--- src/rtl/fir_array_ctrl.sv ---
// Sequencer for a TAPS-stage systolic FIR array: serial coefficient load, sample
// streaming with valid/ready, array advance enable, result tagging and a one-entry output.
module fir_array_ctrl #(
    parameter int W    = 32,
    parameter int TAPS = 4,
    parameter int LAT  = 4
) (
    input  logic               clk,
    input  logic               rst,
    input  logic               cfg_start,
    input  logic [W-1:0]       coef_in,
    input  logic               coef_valid,
    output logic               coef_ready,
    output logic [TAPS*W-1:0]  w_out,
    input  logic [W-1:0]       in_data,
    input  logic               in_valid,
    output logic               in_ready,
    input  logic               flush,
    output logic [W-1:0]       arr_x,
    output logic               arr_en,
    input  logic [W-1:0]       arr_y,
    output logic [W-1:0]       out_data,
    output logic               out_valid,
    input  logic               out_ready,
    output logic               busy
);

    // Handshakes: a beat/sample/result transfers on a cycle where valid & ready are both high;
    // valid never depends on ready, and out_valid stays asserted with stable data until taken.
    typedef enum logic [1:0] {S_IDLE, S_LOAD, S_RUN, S_FLUSH} state_t;

    localparam int BW = $clog2(TAPS);
    localparam int DW = $clog2(LAT + 1);

    state_t            state_q, state_d;
    logic [BW-1:0]     beat_cnt_q, beat_cnt_d;
    logic [DW-1:0]     drain_cnt_q, drain_cnt_d;
    logic [TAPS*W-1:0] coef_q, coef_d;
    logic [TAPS*W-1:0] w_out_q, w_out_d;
    logic [LAT-1:0]    vpipe_q, vpipe_d;
    logic [LAT:0]      vpipe_ext;
    logic              vpipe_unused;
    logic [W-1:0]      out_data_q, out_data_d;
    logic              out_valid_q, out_valid_d;
    logic              stall, coef_fire, last_beat, drain_done, capture, tag;

    assign stall      = out_valid_q & ~out_ready;
    assign coef_fire  = coef_valid & coef_ready;
    assign last_beat  = coef_fire && (beat_cnt_q == BW'(TAPS - 1));
    assign drain_done = (drain_cnt_q == DW'(LAT));

    // Tag arriving at position LAT-1 on this advance marks the result now on arr_y.
    assign vpipe_ext    = {vpipe_q, tag};
    assign vpipe_unused = vpipe_ext[LAT];
    assign capture      = arr_en & vpipe_ext[LAT-1];

    always_ff @(posedge clk or posedge rst) begin
        if (rst) state_q <= S_IDLE;
        else     state_q <= state_d;
    end

    always_comb begin
        state_d = state_q;
        case (state_q)
            S_IDLE:  if (cfg_start) state_d = S_LOAD;
            S_LOAD:  if (last_beat) state_d = S_RUN;
            S_RUN:   if (flush) state_d = S_FLUSH;
            S_FLUSH: if (drain_done && !out_valid_q) state_d = S_IDLE;
        endcase
    end

    always_comb begin
        coef_ready = 1'b0;
        in_ready   = 1'b0;
        arr_en     = 1'b0;
        arr_x      = '0;
        tag        = 1'b0;
        case (state_q)
            S_IDLE: ;
            S_LOAD: coef_ready = 1'b1;
            S_RUN: begin
                in_ready = ~stall;
                arr_en   = in_valid & ~stall;
                arr_x    = in_data;
                tag      = 1'b1;
            end
            S_FLUSH: arr_en = ~stall & ~drain_done;
        endcase
    end

    always_comb begin
        coef_d      = coef_q;
        beat_cnt_d  = beat_cnt_q;
        w_out_d     = w_out_q;
        drain_cnt_d = drain_cnt_q;
        vpipe_d     = vpipe_q;
        out_data_d  = out_data_q;
        out_valid_d = out_valid_q;
        if (coef_fire) begin
            coef_d[int'(beat_cnt_q) * W +: W] = coef_in;
            beat_cnt_d = last_beat ? '0 : beat_cnt_q + BW'(1);
        end
        // The coefficient bus switches as a whole so the array never sees a half-loaded set.
        if (last_beat) w_out_d = coef_d;
        if (state_q == S_RUN && flush)            drain_cnt_d = '0;
        else if (state_q == S_FLUSH && arr_en)    drain_cnt_d = drain_cnt_q + DW'(1);
        if (arr_en) vpipe_d = vpipe_ext[LAT-1:0];
        if (capture) begin
            out_data_d  = arr_y;
            out_valid_d = 1'b1;
        end else if (out_ready) begin
            out_valid_d = 1'b0;
        end
    end

    always_ff @(posedge clk or posedge rst) begin
        if (rst) begin
            coef_q      <= '0;
            beat_cnt_q  <= '0;
            w_out_q     <= '0;
            drain_cnt_q <= '0;
            vpipe_q     <= '0;
            out_data_q  <= '0;
            out_valid_q <= 1'b0;
        end else begin
            coef_q      <= coef_d;
            beat_cnt_q  <= beat_cnt_d;
            w_out_q     <= w_out_d;
            drain_cnt_q <= drain_cnt_d;
            vpipe_q     <= vpipe_d;
            out_data_q  <= out_data_d;
            out_valid_q <= out_valid_d;
        end
    end

    assign w_out     = w_out_q;
    assign out_data  = out_data_q;
    assign out_valid = out_valid_q;
    assign busy      = (state_q != S_IDLE);

endmodule
--- config.mk ---
export PLATFORM = ihp-sg13g2
export DESIGN_NAME = fir_array_ctrl
export DESIGN_NICKNAME = d
export VERILOG_FILES = /design/src/rtl/fir_array_ctrl.sv
export SDC_FILE = /design/constraint.sdc
export NUM_CORES = 1
export LEC_CHECK = 0
export CORE_UTILIZATION = 54
export CTS_CLUSTER_DIAMETER = 50
export DETAILED_ROUTE_END_ITERATION = 8
export DONT_BUFFER_PORTS = 1
export PLACE_DENSITY = 0.86
export SLEW_MARGIN = 20
export SYNTH_ARGS = -nofsm -noshare
export SYNTH_HDL_FRONTEND = slang
export SYNTH_SLANG_ARGS = --single-unit
--- constraint.sdc ---
create_clock -name clk -period 5.8 [get_ports clk]
set_input_delay 1.16 -clock clk [delete_from_list [all_inputs] [get_ports clk]]
set_output_delay 1.16 -clock clk [all_outputs]
set_load 0.03 [all_outputs]
==> results of run 1 <==
-- placed cells by master, fill, tap and decap left out --
cell type / n
dfrbpq_1: 267
mux2_1: 258
buf_1: 83
buf_16: 41
and2_1: 35
inv_1: 11
buf_8: 11
nand2_1: 7
nand3_1: 5
o21ai_1: 5
nand2b_1: 3
nor3_2: 2
nor2b_1: 2
nor2_1: 2
xnor2_1: 2
a221oi_1: 2
nor2b_2: 1
nand2_2: 1
and3_2: 1
and2_2: 1
nand3b_1: 1
a22oi_1: 1
nand4_1: 1
or2_1: 1
inv_2: 1
xor2_1: 1
and3_1: 1
a21oi_1: 1
inv_4: 1
-- logic make-up after synthesis --
family | Yosys count
simple gates | 64
mux | 258
flops | 267
xor+xnor | 3
buf+inv | 44
compound gates | 9
-- layout make-up --
class	instances	area, µm²
fill	1580	14700
sequential	267	13100
multi-input combinational	334	5420
clock buffer	52	2120
timing repair buffer	83	602
inverter	7	39.9
clock inverter	6	38.1
-- per-layer routing --
layer   GRT usage  share of wire  up-vias
Metal1          -              -     2669
Metal2      0.214           0.52     2693
Metal3      0.149           0.46       97
Metal4    0.00146          0.017        6
Metal5   0.000340         0.0011        -
-- sequential cells by signal, indices dropped and copies added (netlist names) --
name,cells
beat_cnt_q,2
coef_q,96
drain_cnt_q,3
out_data,32
out_valid,1
state_q,2
vpipe_q,3
w_out,128
-- worst max path at each step --
stage	from	end	slack [ns]	cells past startpoint
final	out_ready	arr_en	2.90	4
after global routing	out_ready	arr_en	2.78	4
after CTS	out_ready	arr_en	2.86	4
after detailed placement	out_ready	arr_en	2.86	4
after global placement	out_ready	arr_en	2.86	4
after floorplan	rst	beat_cnt_q[0]	2.15	1
-- worst min-delay path, stage by stage (launching register included) --
cell	delay, ns
dfrbpq_1	0.18
nand2b_1	0.04
o21ai_1	0.04
-- metrics by stage --
stage               cell area, µm²  instances
finish                       21300        749
global route                 21300        749
CTS                          21300        749
detailed placement           19100        691
global placement             19100        691
floorplan                    19700        645
-- report_power, final --
group          switching (mW)  internal [mW]
Combinational           0.343          0.619
Sequential              0.936           3.75
Clock                   0.539           1.17
==> results.py, run 1 <==
metrics = {
    "critical_path": {
        "r2r_end": "w_out[104]",
        "cp.required_ns": 4.64,
        "r2r_slack_ns": 3.54,
        "critical_path.slowest_cell": "a221oi_1",
        "cp-start-kind": "primary input",
        "r2r_start": "state_q[0]",
        "crit_type": "primary input to output pin",
        "crit_family": "buffers and inverters",
        "cp.arrival_ns": 1.74,
        "worstSetupEndpointType": "output pin",
        "critPathMostFrequentCell": "inv_1",
        "cp_max_fo": 3,
        "path_buf_inv": 2,
        "critical-path-max-stage-delay_ns": 0.19,
        "path_cells": "inv_1, a221oi_1, nand2_1, inv_1",
        "r2r_cells": 8,
    },
    "yosys": {
        "synth_seq_cells": 267,
        "synthXorXnorAreaFrac": 0.00221,
        "yosys_warnings": 1,
        "synthFlopType": "dfrbpq_1",
        "netlist_instances": 645,
        "netlist.top_cell.by_area": "dfrbpq_1",
        "syn_area_per_cell_um2": 30.5,
        "synth_commonest_cells": "dfrbpq_1, mux2_1, and2_1",
        "synth_seq_area_share": 0.665,
        "synth_nets": 748,
        "synth_top_cell_area_share": 0.665,
        "synthesis.area_mm2": 0.0197,
        "synth_simple_gate_area_share": 0.0304,
        "muxShareOfSynthArea": 0.238,
        "synth_comb_area_leader": "multiplexers",
        "synth.most_common_cell": "dfrbpq_1",
        "synth_area_leaders": "dfrbpq_1, mux2_1, buf_16",
        "synth_compound_area_frac": 0.00480,
        "synth_cell_types": 28,
    },
    "global_route": {
        "grt_use_total": 0.0896,
        "grt_pass1_wl_um": 51800,
        "antenna_found_initial": 0,
        "grt_max_degree": 9,
        "first_global_vias": 5982,
        "gr-total-overflow": 0,
    },
    "detailed_routing": {
        "drt_iter0_drc": 264,
        "drt_wl_total_um": 34900,
        "routedLengthmetal2_um": 18100,
        "drc": 0,
        "wl_metal3_um": 16200,
        "vias_per_cell": 7.30,
        "drtAntennaViolNets": 0,
        "wl_metal4_um": 596,
        "wire_per_inst_um": 46.6,
        "vias": 5465,
        "drtPass1Iterations": 4,
    },
    "placed_design": {
        "hpwlAfterDp_um": 27500,
        "portBuffers": 0,
        "place_congestion": 0.649,
        "pre_cts_slack_ns": 2.86,
    },
    "timing": {
        "tightest_slew_ns": 0.353,
        "setup_viol": 0,
        "max_freq_mhz": 345,
        "tns_ns": 0,
        "clock_skew_ns": 0.00773,
        "rsz0062_at_grt": "false",
        "finalHoldWorstSlack_ns": 0.309,
        "layout_setup_ws_ns": 2.90,
        "fin_crit_ns": 2.90,
        "fin_crit_sh": 0.500,
        "slew_headroom": 0.859,
        "drv_fanout": 0,
        "hold_violations": 0,
        "slew_viol_final": 0,
    },
    "clocking": {
        "cts_max_level": 3,
        "cts_inserted_buffers": 45,
        "clkTransAtPathRegs_ns": 0.02,
        "cts-root-to-sink-buffers": 3,
        "cts_root_buffer": "buf_8",
        "insertion_delay_ns": 0.29,
        "cts_sinks": 267,
        "post_cts_resized": 0,
        "postCtsSetupBuffers": 0,
        "hold_buffers": 0,
        "tritoncts": "built",
    },
    "finish": {
        "area_growth_pct": 8.28,
        "design.final.nets": 841,
        "drive_gt1_frac": 0.0801,
        "insertedDiodeCount": 0,
        "fin_util": 0.591,
    },
    "floorplanning": {
        "rows": 50,
        "nWellTaps": 0,
        "dieArea_mm2": 0.0510,
        "initial_utilization": 0.546,
        "die_h_um": 226,
        "core_area_mm2": 0.0360,
        "io_pins": 300,
        "die_w_um": 226,
    },
    "hold_path": {
        "min_delay_worst_endpoint": "vpipe_q[0]",
        "hp-start": "vpipe_q[0]",
        "min_path_cells": 2,
        "hp-class": "register to register",
    },
    "flow_run": {
        "max_cap_viol_count": 0,
    },
    "power": {
        "finalPower_mw": 7.35,
        "ir_worst_vdd_v": 0.00404,
        "p_leak_nw": 1110,
        "power.density_mw_per_mm2": 345,
    },
    "status": {
        "status": "finished clean",
    },
}
Power figures use the tool's default switching activity.
==> run 2: changes to the inputs <==
clock period = 2.6 ns   (was 5.8 ns; I/O delays follow)
==> results.py, run 2 (same netlist as run 1, synthesis figures left out) <==
metrics = {
    "placed_design": {
        "pre_cts_slack_ns": 0.663,
        "hpwlAfterDp_um": 29000,
        "place_congestion": 0.639,
        "portBuffers": 0,
        "dp_cells": 705,
    },
    "power": {
        "seq_power_share": 0.632,
        "internal_power_mw": 12.4,
        "power_frac_clock": 0.235,
        "ir_worst_vdd_v": 0.0130,
        "p_sw_mw": 4.13,
        "power.density_mw_per_mm2": 771,
        "p_leak_nw": 1100,
        "sw_frac_of_total": 0.249,
        "finalPower_mw": 16.5,
        "pwr-share-comb": 0.132,
    },
    "floorplanning": {
        "die_h_um": 226,
        "die_w_um": 226,
        "rows": 50,
        "nWellTaps": 0,
        "initial_utilization": 0.546,
        "io_pins": 300,
        "core_area_mm2": 0.0360,
        "dieArea_mm2": 0.0510,
    },
    "detailed_routing": {
        "vias_per_cell": 7.30,
        "drt_iter0_drc": 317,
        "wl_metal4_um": 439,
        "vias": 5577,
        "drtPass1Iterations": 4,
        "drc": 0,
        "wl_metal3_um": 16400,
        "wire_per_inst_um": 48.0,
        "drtAntennaViolNets": 0,
        "drt_wl_total_um": 36700,
        "routedLengthmetal2_um": 19800,
    },
    "timing": {
        "slew_viol_final": 0,
        "tns_ns": 0,
        "setup_viol": 0,
        "rsz0062_at_grt": "false",
        "tightest_slew_ns": 0.328,
        "hold_violations": 0,
        "fin_crit_sh": 0.795,
        "max_freq_mhz": 484,
        "fin_crit_ns": 2.07,
        "drv_fanout": 0,
        "clock_skew_ns": 0.00789,
        "slew_headroom": 0.869,
        "layout_setup_ws_ns": 0.532,
    },
    "critical_path": {
        "cp.arrival_ns": 1.55,
        "crit_type": "register to output pin",
        "cp.required_ns": 2.08,
        "cp-start-kind": "register",
        "r2r_cells": 7,
        "cp_max_fo": 8,
        "worstSetupEndpointType": "output pin",
    },
    "hold_path": {
        "min_path_cells": 1,
        "hp-class": "register to register",
    },
    "global_route": {
        "grt_pass1_wl_um": 53900,
        "first_global_vias": 6057,
        "grt_use_total": 0.0941,
        "gr-total-overflow": 0,
        "antenna_found_initial": 0,
        "grt_max_degree": 9,
    },
    "finish": {
        "fin_util": 0.596,
        "design.final.nets": 856,
        "layout_common_cells": "dfrbpq_1, mux2_1, buf_1, buf_16, and2_1",
        "final_common_cell": "dfrbpq_1",
        "insertedDiodeCount": 0,
        "final_cells": 764,
        "area_growth_pct": 9.19,
        "largest_register_ffs": 128,
        "drive_gt1_frac": 0.0929,
    },
    "flow_run": {
        "max_cap_viol_count": 0,
    },
    "clocking": {
        "post_cts_resized": 0,
        "tritoncts": "built",
        "insertion_delay_ns": 0.30,
        "cts_sinks": 267,
        "hold_buffers": 0,
        "cts_inserted_buffers": 46,
        "postCtsSetupBuffers": 0,
        "cts_root_buffer": "buf_8",
        "cts_max_level": 3,
        "clkTransAtPathRegs_ns": 0.02,
        "cts-root-to-sink-buffers": 3,
    },
    "status": {
        "status": "finished clean",
    },
}
[run 2: changes by cell type in the layout (fill, tap and decap cells not counted), sizes merged]
cell and change:
buf +15
[run 2: power by group through the flow]
stage | sequential, mW | clock (mW) | combinational [mW]
after floorplan | 10.0 | 0 | 2.14
after global placement | 10.5 | 0 | 2.05
after detailed placement | 10.5 | 0 | 2.19
after CTS | 10.5 | 3.93 | 2.20
after global routing | 10.6 | 4.08 | 2.38
final | 10.5 | 3.89 | 2.19
[run 2: layout make-up]
| type | instances | area (µm²) |
|---|---|---|
| multi-input cells | 334 | 5420 |
| flip-flops and latches | 267 | 13100 |
| fillers | 1571 | 14500 |
| clock inverters | 6 | 45.4 |
| repair buffers | 97 | 724 |
| inverters | 7 | 43.5 |
| clock buffers | 53 | 2160 |
[run 2: path summary, 6_finish.rpt]
path	startpoint	end	slack (ns)
min in group asynchronous	rst	coef_q[14]	0.58
hold / removal	state_q[1]	state_q[0]	0.28
hold reg to reg	state_q[1]	state_q[0]	0.28
max in group asynchronous	rst	coef_q[93]	1.44
setup reg to reg	state_q[1]	coef_q[45]	0.77
setup / recovery	state_q[1]	arr_x[17]	0.53
[run 2: metrics by stage]
step | hold slack, ns | cell area (µm²)
finish | 0.281 | 21500
global route | 0.292 | 21500
CTS | 0.285 | 21500
detailed placement | 0.285 | 19300
global placement | 0.269 | 19300
floorplan | 0.278 | 19700
[run 2: routing by layer]
| metal | GRT usage | vias up | share of wire |
|---|---|---|---|
| Metal1 | - | 2714 | - |
| Metal3 | 0.151 | 73 | 0.45 |
| Metal5 | 0 | - | 0 |
| Metal4 | 0.00146 | 0 | 0.012 |
| Metal2 | 0.233 | 2790 | 0.54 |
[run 2: critical path, stage by stage, from the launching register on]
cell and delay (ns):
dfrbpq_1 0.18, buf_1 0.17, nor2b_1 0.30, buf_1 0.20, buf_1 0.17, and2_1 0.23
==> run 3: changes to the inputs <==
ABC_AREA = 1   (was default)
clock period = 1.7 ns   (was 2.6 ns; I/O delays follow)
==> results.py, run 3 <==
metrics = {
    "status": {
        "status": "finished clean",
    },
    "placed_design": {
        "hpwlAfterDp_um": 33000,
        "place_congestion": 0.651,
        "pre_cts_slack_ns": 0.0401,
        "placed_area_mm2": 0.0214,
        "portBuffers": 0,
    },
    "timing": {
        "tightest_slew_ns": 0.262,
        "rsz0062_at_grt": "false",
        "setup_viol": 0,
        "clock_skew_ns": 0.00920,
        "fin_crit_sh": 0.950,
        "max_freq_mhz": 619,
        "hold_violations": 0,
        "slew_headroom": 0.896,
        "finalHoldWorstSlack_ns": 0.136,
        "fin_crit_ns": 1.61,
        "slew_viol_final": 0,
        "tns_ns": 0,
        "layout_setup_ws_ns": 0.0854,
        "drv_fanout": 0,
    },
    "critical_path": {
        "cp_max_fo": 8,
        "worstSetupEndpointType": "output pin",
        "r2r_start": "state_q[0]",
        "r2r_slack_ns": 0.21,
        "critPathCapture": "arr_x[8]",
        "r2r_cells": 11,
        "cp-start-kind": "register",
        "path_buf_inv": 6,
        "critical_path.slowest_cell": "dfrbpq_2",
        "cp.required_ns": 1.36,
        "path_cells": "inv_4, nor2_2, inv_4, buf_4, buf_2, buf_4, nor2b_1, buf_2",
        "cp.arrival_ns": 1.27,
        "r2r_end": "w_out[126]",
        "crit_family": "buffers and inverters",
        "crit_start": "state_q[1]",
        "critical-path-max-stage-delay_ns": 0.22,
        "cp.depth": 8,
        "crit_type": "register to output pin",
    },
    "finish": {
        "seq_area_mm2": 0.0131,
        "fin_util": 0.628,
        "stdcell_area_mm2": 0.0238,
        "multi_input_area_mm2": 0.00594,
        "drive_gt1_frac": 0.109,
        "insertedDiodeCount": 0,
        "final_common_cell": "nand2_1",
        "layout_common_cells": "nand2_1, dfrbpq_1, buf_1, inv_1, o21ai_1",
        "fill_cells": 1757,
        "area_growth_pct": 13.7,
        "largest_register_ffs": 128,
        "design.final.nets": 1464,
    },
    "yosys": {
        "yosys_warnings": 1,
        "netlist.top_cell.by_area": "dfrbpq_1",
        "synth_commonest_cells": "nand2_1, dfrbpq_1, inv_1",
        "synth_area_leaders": "dfrbpq_1, nand2_1, o21ai_1",
        "netlist_instances": 1181,
        "syn_area_per_cell_um2": 17.7,
        "synth_cell_types": 23,
        "synthesis.area_mm2": 0.0209,
        "synth_seq_cells": 267,
        "synth_seq_area_share": 0.626,
        "synth_nets": 1284,
        "synthFlopType": "dfrbpq_1",
        "synth.most_common_cell": "nand2_1",
        "synth_top_cell_area_share": 0.626,
    },
    "global_route": {
        "grt_max_degree": 9,
        "first_global_vias": 8402,
        "antenna_found_initial": 0,
        "gr-total-overflow": 0,
        "grt_use_total": 0.103,
        "grt_pass1_wl_um": 64500,
    },
    "clocking": {
        "cts_sinks": 267,
        "clkTransAtPathRegs_ns": 0.02,
        "cts_root_buffer": "buf_8",
        "cts_inserted_buffers": 48,
        "tritoncts": "built",
        "cts-root-to-sink-buffers": 3,
        "cts_max_level": 3,
        "insertion_delay_ns": 0.30,
    },
    "floorplanning": {
        "die_w_um": 232,
        "die_h_um": 232,
        "core_area_mm2": 0.0378,
        "initial_utilization": 0.552,
        "io_pins": 300,
        "dieArea_mm2": 0.0537,
        "rows": 51,
        "nWellTaps": 0,
    },
    "power": {
        "p_leak_nw": 1070,
        "power.density_mw_per_mm2": 1080,
        "ir_worst_vdd_v": 0.0126,
    },
    "detailed_routing": {
        "drc": 0,
        "vias": 8419,
        "wire_per_inst_um": 31.0,
        "drtAntennaViolNets": 0,
        "vias_per_cell": 6.11,
        "drt_wl_total_um": 42700,
        "drtPass1Iterations": 5,
        "drt_iter0_drc": 594,
    },
    "hold_path": {
        "hp-class": "primary input to register",
    },
    "flow_run": {
        "max_cap_viol_count": 0,
    },
}
## run 3: cell type report
class,instances,share of cell area
clock buffer,55,0.0931
clock inverter,12,0.00344
inverter,145,0.0343
multi-input combinational,700,0.250
sequential,267,0.551
timing repair buffer,199,0.0686
## run 3: worst min-delay path by stage
stage / start / endpoint / slack (ns) / cells past startpoint
2_1_floorplan: vpipe_q[1] / vpipe_q[2] / 0.27 / 2
3_3_place_gp: vpipe_q[0] / vpipe_q[1] / 0.28 / 2
3_5_place_dp: vpipe_q[1] / vpipe_q[2] / 0.28 / 2
4_1_cts: coef_in[5] / w_out[101] / 0.12 / 2
5_1_grt: coef_in[9] / w_out[105] / 0.11 / 2
6_report: coef_in[24] / w_out[120] / 0.14 / 2
## run 3: power by group
group          switching [mW]  internal, mW
Combinational            2.43          1.55
Sequential               2.88          12.6
Clock                    1.94          4.17
Total                    7.25          18.3
## run 3: logic make-up (layout without fill, tap and decap cells)
family,Yosys count,count (layout),share of synthesized area
simple gates,532,532,0.203
flops,267,267,0.626
compound gates,165,165,0.0794
xor+xnor,3,3,0.00208
buf+inv,214,411,0.0899
## run 3: stage by stage
stage                     power, mW  cells
after floorplan                18.0   1181
after global placement         19.1   1305
after detailed placement       19.4   1306
after CTS                      25.6   1373
after global routing           26.6   1378
final                          25.6   1378
## run 3: layer usage
metal	up-vias	wire length (µm)	track usage
Metal4	2	1190	0.00292
Metal1	4270	-	-
Metal5	-	2	0
Metal2	3954	22300	0.259
Metal3	193	19300	0.162
## run 3: repair_timing
action | in CTS | in global routing
hold buffers | 0 | 0
endpoints found under the setup margin | 15 | 11
gates resized for setup | 11 | 4
setup buffers | 0 | 5
pin swaps | 0 | 2
## run 3: worst reg2reg max path, stage by stage, from the launching register on
cell      delay, ns
dfrbpq_1       0.25
nand3_1        0.10
buf_4          0.11
nor2_2         0.09
nand2_2        0.09
inv_2          0.12
buf_8          0.12
buf_8          0.08
buf_4          0.08
buf_1          0.17
buf_1          0.12
o21ai_1        0.05
